--- src/rtl/tetris_key_ctrl.sv ---
// rtl/tetris_key_ctrl.sv - sync, debounce, edge-detect and auto-repeat for three Tetris push-buttons
module tetris_key_ctrl #(
    parameter int ACTIVE_LOW      = 1,
    parameter int DEBOUNCE_CYCLES = 500000,
    parameter int REPEAT_DELAY    = 15000000,
    parameter int REPEAT_PERIOD   = 5000000,
    parameter int CNT_W           = 24
) (
    input  logic       clk,
    input  logic       rst,
    input  logic       BtnLeft,
    input  logic       BtnRight,
    input  logic       BtnChange,
    output logic       KeyLeft,
    output logic       KeyRight,
    output logic       KeyChange,
    output logic [2:0] KeyHeld
);

    localparam logic [CNT_W-1:0] DB_MAX = CNT_W'(DEBOUNCE_CYCLES - 1);
    localparam logic [CNT_W-1:0] RD_MAX = CNT_W'(REPEAT_DELAY - 1);
    localparam logic [CNT_W-1:0] RP_MAX = CNT_W'(REPEAT_PERIOD - 1);

    typedef enum logic [1:0] {
        ST_IDLE   = 2'd0,
        ST_DELAY  = 2'd1,
        ST_REPEAT = 2'd2,
        ST_LOCK   = 2'd3
    } state_t;

    // Bit order everywhere: [0] Left, [1] Right, [2] Change; 1 means pressed.
    logic [2:0] raw_pressed;
    logic [2:0] db_w;
    logic [2:0] rise_w;
    logic [1:0] pulse_lr_w;

    assign raw_pressed = (ACTIVE_LOW != 0) ? ~{BtnChange, BtnRight, BtnLeft}
                                           :  {BtnChange, BtnRight, BtnLeft};

    for (genvar g = 0; g < 3; g++) begin : g_db
        logic             sync1_q, sync1_d;
        logic             sync2_q, sync2_d;
        logic             db_q, db_d;
        logic             db_prev_q, db_prev_d;
        logic [CNT_W-1:0] cnt_q, cnt_d;

        // Synchroniser chain plus debounce: db flips only after DEBOUNCE_CYCLES of steady disagreement.
        always_comb begin
            sync1_d   = raw_pressed[g];
            sync2_d   = sync1_q;
            db_d      = db_q;
            cnt_d     = '0;
            db_prev_d = db_q;
            if (sync2_q != db_q) begin
                if (cnt_q == DB_MAX) begin
                    db_d  = ~db_q;
                    cnt_d = '0;
                end else begin
                    cnt_d = cnt_q + 1'b1;
                end
            end
        end

        // Input-path state registers.
        always_ff @(posedge clk or posedge rst) begin
            if (rst) begin
                sync1_q   <= 1'b0;
                sync2_q   <= 1'b0;
                db_q      <= 1'b0;
                db_prev_q <= 1'b0;
                cnt_q     <= '0;
            end else begin
                sync1_q   <= sync1_d;
                sync2_q   <= sync2_d;
                db_q      <= db_d;
                db_prev_q <= db_prev_d;
                cnt_q     <= cnt_d;
            end
        end

        assign db_w[g]   = db_q;
        assign rise_w[g] = db_q & ~db_prev_q;
    end

    for (genvar g = 0; g < 2; g++) begin : g_dir
        localparam int OPP = 1 - g;

        state_t           st_q, st_d;
        logic [CNT_W-1:0] rep_q, rep_d;
        logic             pulse_q, pulse_d;

        // Direction FSM: initial pulse, delayed auto-repeat, and lockout while the opposite key is down.
        always_comb begin
            st_d    = st_q;
            rep_d   = rep_q;
            pulse_d = 1'b0;
            case (st_q)
                ST_IDLE: begin
                    if (rise_w[g]) begin
                        rep_d = '0;
                        if (db_w[OPP]) begin
                            st_d = ST_LOCK;
                        end else begin
                            st_d    = ST_DELAY;
                            pulse_d = 1'b1;
                        end
                    end
                end
                ST_DELAY: begin
                    if (!db_w[g]) begin
                        st_d  = ST_IDLE;
                        rep_d = '0;
                    end else if (db_w[OPP]) begin
                        st_d  = ST_LOCK;
                        rep_d = '0;
                    end else if (rep_q == RD_MAX) begin
                        st_d    = ST_REPEAT;
                        pulse_d = 1'b1;
                        rep_d   = '0;
                    end else begin
                        rep_d = rep_q + 1'b1;
                    end
                end
                ST_REPEAT: begin
                    if (!db_w[g]) begin
                        st_d  = ST_IDLE;
                        rep_d = '0;
                    end else if (db_w[OPP]) begin
                        st_d  = ST_LOCK;
                        rep_d = '0;
                    end else if (rep_q == RP_MAX) begin
                        pulse_d = 1'b1;
                        rep_d   = '0;
                    end else begin
                        rep_d = rep_q + 1'b1;
                    end
                end
                ST_LOCK: begin
                    // Only releasing this key re-arms it; the opposite key's release is ignored.
                    if (!db_w[g]) begin
                        st_d = ST_IDLE;
                    end
                end
                default: begin
                    st_d  = ST_IDLE;
                    rep_d = '0;
                end
            endcase
        end

        // Direction FSM state, repeat counter and registered pulse.
        always_ff @(posedge clk or posedge rst) begin
            if (rst) begin
                st_q    <= ST_IDLE;
                rep_q   <= '0;
                pulse_q <= 1'b0;
            end else begin
                st_q    <= st_d;
                rep_q   <= rep_d;
                pulse_q <= pulse_d;
            end
        end

        assign pulse_lr_w[g] = pulse_q;
    end

    logic change_q, change_d;

    // Rotate fires once per debounced press, never locked, never repeated.
    always_comb begin
        change_d = rise_w[2];
    end

    // Registered rotate pulse.
    always_ff @(posedge clk or posedge rst) begin
        if (rst) begin
            change_q <= 1'b0;
        end else begin
            change_q <= change_d;
        end
    end

    assign KeyLeft   = pulse_lr_w[0];
    assign KeyRight  = pulse_lr_w[1];
    assign KeyChange = change_q;
    assign KeyHeld   = db_w;

endmodule

--- config.mk ---
export PLATFORM = asap7
export DESIGN_NAME = tetris_key_ctrl
export DESIGN_NICKNAME = d
export VERILOG_FILES = /design/src/rtl/tetris_key_ctrl.sv
export SDC_FILE = /design/constraint.sdc
export NUM_CORES = 1
export LEC_CHECK = 0
export BUFFER_PORTS_ARGS = -buffer_cell BUFx2_ASAP7_75t_R
export CORE_MARGIN = 2
export CORE_UTILIZATION = 45
export CORNER = TC
export CTS_CLUSTER_SIZE = 40
export DETAILED_ROUTE_END_ITERATION = 8
export GPL_ROUTABILITY_DRIVEN = 0
export PLACE_DENSITY = 0.74
export SETUP_SLACK_MARGIN = 15.0
export SLEW_MARGIN = 20
export SYNTH_ARGS = -nofsm -noshare
export SYNTH_HDL_FRONTEND = slang
export SYNTH_SLANG_ARGS = --single-unit
--- constraint.sdc ---
# times in ps, capacitances in fF
create_clock -name clk -period 410 [get_ports clk]
set_input_delay 41 -clock clk [delete_from_list [all_inputs] [get_ports clk]]
set_output_delay 41 -clock clk [all_outputs]
set_load 1 [all_outputs]
==> summary by stage, run 1 <==
Clock network
The clock root buffer master is BUFx4_ASAP7_75t_R. The clock sink total is 139. TritonCTS built the clock tree. The number of setup buffers added after CTS is 0. Clock-pin slew was measured on the worst setup and hold paths at 16 ps. The H-tree was split into 4 levels. The number of CTS-inserted buffers is 17. The clock passes through at most 2 buffers.

The worst-skew pair later-pin latency is 84 ps.

Cells and area
The fraction of final layout cells with drive strength greater than 1 is 0.228. After the flow finishes, the layout carries non-filler instances totaling 965. The number of inserted filler cells in the final layout is 1,127. The final-stage net count is 847. In the layout the commonest cells are DFFASRHQNx1_ASAP7_75t_R, TIEHIx1_ASAP7_75t_R, AND3x1_ASAP7_75t_R, NAND2x1_ASAP7_75t_R, OR3x1_ASAP7_75t_R. The finished cells cover 118 um2. The area growth from synthesis to layout is 15.4%.

The repair_antennas step left the layout with diodes totalling 0.

Setup path
The worst setup path category is flop to flop. In this run the worst path has a maximum fanout of 17. The critical path endpoint category is a flop. At the worst endpoint, the required time is 487 ps. The largest single stage delay on the critical path is 70 ps. Among cell families on the critical path, the largest total delay comes from simple AND/OR/NAND/NOR gates.

For flop-to-flop paths, the worst setup slack is 33 ps. The number of cells traversed by the worst register-to-register path is 7. The critical path data arrival time is 454 ps.

The critical path runs through a total of 7 cells. The worst setup path is launched from a flop. The signal on the critical path passes through OR2x2 > OR5x1 > OR4x1 > OR5x1 > AO221x1 > BUFx3 > AND2x2. In this run the critical register-to-register path is launched from g_dir[1].rep_q[0]. The most critical setup path has its endpoint at g_dir[1].rep_q[8]. On the critical path, the stage with the largest delay is an instance of DFFASRHQNx1_ASAP7_75t_R.

The most used cell along the critical path is OR5x1_ASAP7_75t_R. The number of buffers and inverters on the critical path is 1. The timing startpoint of the critical path is g_dir[1].rep_q[0]. In this run the critical register-to-register path is captured at g_dir[1].rep_q[8].

Route
The routed layout has 6,579 vias. The routed design has 1590 um of wire. The DRC violation count after routing is 0. After detailed routing, the number of vias per cell comes to 6.82. The wire length per cell after detailed routing is 1.64 um.

The number of design-rule violations left by the first detailed-router iteration is 165. The number of iterations in the first detailed-routing pass is 3. In this run the remaining antenna-violating nets after routing total 0.

Placed design
After detailed placement, the design holds a cell count of 922. The detailed placement HPWL is 1090 um. The instance area at placement is 112 um2.

The count of port buffers added during placement is 10.

Floorplan
In this run the vertical extent of the chip is 19.1 um. The floorplan step defined a core boundary enclosing 222 um2. In this run the horizontal extent of the chip is 19.1 um.

The starting density of the core is 0.460. In this run the core area contains 55 standard-cell rows. The overall die area is 363 um2. 11 I/O pins were placed.

Yosys
Of the post-synthesis cell area, the dominant cell type holds 0.516. Of the synthesized area, sequential elements account for 0.516. The netlist area before placement is 102 um2. Counting flops and latches in the post-synthesis netlist gives 139. The total number of yosys warnings is 1.

The mean cell area of the mapped netlist is 0.152 um2. The fraction of registers with async set or reset after synthesis is 1.00. The library cell occupying the most area in the post-synthesis netlist is DFFASRHQNx1_ASAP7_75t_R. In the synthesized netlist the dominant register cell turns out to be DFFASRHQNx1_ASAP7_75t_R. The instance count of the mapped netlist is 672. By area the synthesized netlist is led by DFFASRHQNx1_ASAP7_75t_R, AND3x1_ASAP7_75t_R, NAND2x1_ASAP7_75t_R. The number of library cell types mapped by synthesis is 29.

Timing
The worst path in the final design needs a cycle of 377 ps, including I/O delays and setup. Setup violations remaining at the end of the flow were counted as 0. The count of final hold-check violations came to 0. Summed over all failing endpoints, the final setup total negative slack is 0 ps. The maximum clock skew at final layout is 6.11 ps.

Headroom to the max-slew limit came out at 0.590. Setup repair after global routing left no endpoint under its margin. Timing would allow up to 2.65 GHz. Dividing the final minimum period by the clock period gives 0.919. The transition time of the tightest slew-check pin is 131 ps. The final max-slew violation count is 0.

Global route
In the global route stage, overall resource usage came out at 0.0538. The via count of the first global-routing pass was 5,986. The total congestion overflow after global routing is 0. In the global route stage, M3 resource usage came out at 0.111. In the global route stage, M2 resource usage came out at 0.123. The global routing stage identified its most utilized layer as M2. The maximum number of pins on one net before global-route repair is 99. The wire length of the first global-routing pass is 2700 um. For this run, global-route usage on M4 was measured as 0.0140.

Pwr
The total leakage power is 84.6 nW. Power spread over the standard cell area amounts to 5550 nW/um2. The overall power after layout is 0.654 mW. IR analysis of the VDD net gives a maximum drop of 2.57 mV.

Flow run
The number of max-cap violations is 0.

Min path
The class of the worst hold path is primary input to flop.

Status
The flow ran to the end, and the final reports show no timing, DRC or antenna violations.
cell type report:
cell class / count / area (um2) / area share
Inverter: 51 / 2.27 / 0.0193
Timing Repair Buffer: 36 / 2.96 / 0.0251
Sequential cell: 139 / 52.7 / 0.447
Clock buffer: 21 / 4.18 / 0.0355
Multi-Input combinational cell: 458 / 45.4 / 0.386
Tap cell: 110 / 3.21 / 0.0272
Clock inverter: 11 / 0.991 / 0.00841
Tie cell: 139 / 6.08 / 0.0516
how the worst min path moves through the flow:
stage	from	depth (start not counted)	to
6_report	BtnLeft	5	g_db[0].sync1_q
5_1_grt	BtnChange	5	g_db[2].sync1_q
4_1_cts	BtnLeft	5	g_db[0].sync1_q
3_5_place_dp	g_db[2].sync1_q	1	g_db[2].sync2_q
3_3_place_gp	g_db[1].sync1_q	1	g_db[1].sync2_q
2_1_floorplan	BtnLeft	1	g_db[0].sync1_q
layer usage:
metal	share of wire	wire length, um	up-vias
M1	-	-	2535
M2	0.39	626	3759
M3	0.52	825	262
M4	0.070	111	23
M5	0.015	24	0
M6	0	0	0
M7	0	0	-
worst reg2reg max path: cells and delay by family (launching register included):
kind	cells	stage delay, ps
and+or+nand+nor	5	209
AOI/OAI and AO/OA	1	51
DFF	1	70
buffers and inverters	1	42
metrics by stage:
step	util	worst slack [ps]	hold slack (ps)
global placement	0.504	42.1	47.3
detailed placement	0.504	39.1	47.4
global route	0.530	25.0	6.12
finish	0.530	33.2	8.96
floorplan	-	22.5	34.7
CTS	0.530	34.8	6.59
synth_stat cells (all sizes together), types with 4 or more instances:
library cell  instances
DFFASRHQN           139
AND3                 84
NAND2                72
OR3                  52
INV                  51
OR2                  42
OR4                  35
AND2                 31
OAI21                29
XOR2                 24
BUF                  23
AND4                 15
OA211                15
OR5                  15
NOR2                 11
AO21                  9
OA21                  8
AND5                  4
XNOR2                 4
where the power goes:
part	internal [mW]	switching (mW)	leakage (nW)
clock	0.224	0.170	7.44
combinational	0.00721	0.0225	57.3
sequential	0.227	0.00327	19.8
total	0.458	0.195	84.6
cells by family (layout without fill, tap and decap cells):
kind of cell              after synthesis  count (layout)  synth area share
and+or+nand+nor                       363             363             0.326
DFF                                   139             139             0.516
buffers and inverters                  74             119            0.0384
AOI/OAI and AO/OA                      67              67            0.0755
xor gates and xnor gates               28              28            0.0440
other                                   1             139          0.000428
sequential cells by signal, summed over array words and instances (netlist names), 3 cells and up:
name and flops:
g_db.db_prev_q 3, g_db.cnt_q 72, g_dir.rep_q 48, g_dir.st_q 4
g_db.db_prev_d 3, g_db.sync1_q 3, g_db.sync2_q 3
timing repair:
action	CTS	global route
resized for setup	0	0
hold buffers	11	0
hold endpoints to repair	44	0
No activity file was read; power rests on OpenSTA's default activity.
==> run 2, diff against run 1 <==
--- a/config.mk
+++ b/config.mk
@@ -5,10 +5,11 @@
 export SDC_FILE = /design/constraint.sdc
 export NUM_CORES = 1
 export LEC_CHECK = 0
+export ABC_CLOCK_PERIOD_IN_PS = 410
 export BUFFER_PORTS_ARGS = -buffer_cell BUFx2_ASAP7_75t_R
-export CORE_MARGIN = 2
 export CORE_UTILIZATION = 45
 export CORNER = TC
+export CTS_BUF_LIST = BUFx4_ASAP7_75t_R
 export CTS_CLUSTER_SIZE = 40
 export DETAILED_ROUTE_END_ITERATION = 8
 export GPL_ROUTABILITY_DRIVEN = 0
==> run 2 against run 1 <==
Clock skew down 1.0 ps. Largest cell class unchanged. Largest power group unchanged. Die area shrank 20%. Hold slack got worse by 4.9 ps. Global-route usage grew 1.4 points. Maximum frequency increased by 1.3%. Non-clock buffer count rose by 5. Final area is 1.6% lower. Routed wire length shrank 2.2%.
==> summary by stage, run 2 (same netlist as run 1, synthesis figures left out) <==
Status
The flow ran to the end, and the final reports show no timing, DRC or antenna violations.

Setup path
The worst setup path is launched from a flop. The critical path in this run is classified as flop to flop. Along the worst path, the maximum fanout reaches 5.

The worst setup path is captured at a flop. At the worst endpoint, the required time is 467 ps. For the worst setup path, the data arrival time is 429 ps.

Clock network
The maximum level of the CTS H-tree is 4. The cell sitting at the root of the clock tree is a BUFx4_ASAP7_75t_R. TritonCTS built the clock tree. Clock tree synthesis found a total of 139 sinks. The longest clock path from root to sink contains 2 buffers. After clock tree synthesis, the clock-pin slew on the worst setup and hold paths is 24 ps. The clock reaches the later pin of the worst-skew pair after 75 ps.

Clock tree synthesis inserted a total of 17 buffers.

Floorplan
For this configuration, the core starts out at a cell density of 0.458. The I/O pin count is 11. The floorplan step set the die width to 17.1 um. Row generation in the floorplan step produced 55 rows. The die boundary height is 17.1 um. The area of the placeable core is 223 um2.

The die covers 291 um2.

Route
After detailed routing, the average wire length per cell comes to 1.60 um. Dividing the detail-routed via count by the number of cells gives 6.79. The number of design-rule violations left by the first detailed-router iteration is 200. The detail route stage leaves a number of antenna-violating nets equal to 0. For this run, design rule violations remaining after detail routing come to 0.

Summed over all layers, the routed wires come to 1550 um. The via count is 6,585. The first detailed-routing pass took 4 iterations.

Pwr
For this design the static power due to leakage is 81.4 nW. Summed over all nets, the switching power comes to 0.175 mW. IR analysis of the VDD net gives a maximum drop of 2.17 mV.

The share of total power in the clock network is 0.486. Power spread over the standard cell area amounts to 4330 nW/um2. Of the total power, the share spent switching nets is 0.349. Of the total power, combinational logic draws 0.059. Of the total power, registers draw 0.454. The cell internal power dissipation is 0.327 mW.

Global route
The global routing M4 resource utilization is 0.0190. The fraction of M2 tracks used by global routing is 0.159. The routing usage on M3 is 0.138.

The via count of the first global-routing pass came to 5,938. The first global-routing pass estimated 2630 um of wire. Entering global routing, the biggest net connects 83 pins.

The total congestion overflow after global routing is 0. The most used routing layer is M2. Across every metal layer, demand over resource in global routing totals 0.0680.

Timing
The highest attainable clock frequency is 2.69 GHz. The count of final hold-check violations came to 0. The maximum clock skew at final layout is 5.11 ps. Setup violations remaining at the end of the flow were counted as 0. Of the available clock period, the critical path in the final layout requires 0.907. The final max-slew violation count is 0. The transition time of the tightest slew-check pin is 205 ps.

The worst slew margin relative to its limit is 0.360. Setup repair after global routing left no endpoint under its margin. Counting I/O delays and the setup requirement, the final critical path takes 372 ps.

The aggregate negative setup slack is 0 ps. Once routing completed, OpenROAD measured the worst setup slack at 38.1 ps.

Placed design
The detailed placement HPWL is 1070 um. The count of port buffers added during placement is 10. The instance area at placement is 112 um2. OpenSTA, run right after detailed placement, puts the worst setup slack at 31.8 ps.

Min path
The worst hold path belongs to the class primary input to async pin.

Cells and area
In the final layout, the registers with the most flip-flops are g_db.cnt_q: 72 flops, g_dir.rep_q: 48 flops, g_dir.st_q: 4 flops. 0 antenna diodes ended up in the layout. The final non-filler cell area is 116 um2.

The flip-flop count of the largest register, all copies and words added is 72. The final-stage net count is 852. In the final layout, the share of cells above drive strength 1 is 0.234.

Counting flops per register, the top entry is g_db.cnt_q. The synthesis-to-layout area growth is 13.6%. The library cells used most frequently in the layout, excluding fill and tap cells, are DFFASRHQNx1_ASAP7_75t_R, TIEHIx1_ASAP7_75t_R, AND3x1_ASAP7_75t_R, NAND2x1_ASAP7_75t_R, OR3x1_ASAP7_75t_R.

Flow run
The number of max-cap violations is 0.
## run 2: critical path: stages (launching register included)
cell and delay [ps]:
DFFASRHQNx1_ASAP7_75t_R 76, OR5x1_ASAP7_75t_R 58, OR5x1_ASAP7_75t_R 54, OR5x1_ASAP7_75t_R 62, OR4x1_ASAP7_75t_R 47, XOR2x2_ASAP7_75t_R 36
AND2x2_ASAP7_75t_R 19
## run 2: worst paths after layout
check / from / to / slack [ps] / depth (start not counted)
setup / recovery: g_db[0].cnt_q[9] / g_db[0].cnt_q[23] / 38 / 6
hold reg to reg: g_db[2].sync1_q / g_db[2].sync2_q / 45 / 1
hold / removal: rst / g_db[2].cnt_q[4] / 4 / 2
setup reg to reg: g_db[0].cnt_q[9] / g_db[0].cnt_q[23] / 38 / 6
max in group asynchronous: rst / g_dir[0].rep_q[6] / 293 / 3
min in group clk: BtnChange / g_db[2].sync1_q / 16 / 5
## run 2: power groups by stage
stage	logic [mW]	clock network [mW]	registers [mW]
after floorplan	0.0245	0	0.235
after global placement	0.0280	0	0.236
after detailed placement	0.0281	0	0.236
after CTS	0.0295	0.249	0.228
after global routing	0.0323	0.261	0.228
final	0.0297	0.244	0.228
## run 2: area by class of cell
cell class              count  area [um2]
fillers                  1144         107
flip-flops and latches    139        52.7
multi-input cells         458        45.5
tie cells                 139        6.08
repair buffers             41        3.31
well taps                 110        3.21
inverters                  51        2.27
clock buffers              19        1.94
clock inverters            13       0.991
## run 2: metal layers
layer,routed length [um],vias to the layer above
M2,619,3734
M3,788,286
M6,0,0
M7,0,-
M1,-,2545
M4,120,20
M5,23,0
## run 2: per-stage QoR
step | total power, mW | util | instances | hold WS [ps]
detailed placement | 0.264 | 0.504 | 929 | 47.6
global placement | 0.264 | 0.504 | 929 | 46.8
finish | 0.502 | 0.520 | 970 | 4.03
CTS | 0.507 | 0.520 | 970 | 6.12
global route | 0.522 | 0.520 | 970 | 8.06
floorplan | 0.260 | - | 810 | 34.7
## run 2: timing repair
action                                 CTS  global route
endpoints found under the hold margin    3             0
setup buffers                            0             0
hold buffers                             9             0
setup endpoints to repair                0             1
gates resized for setup                  0             1
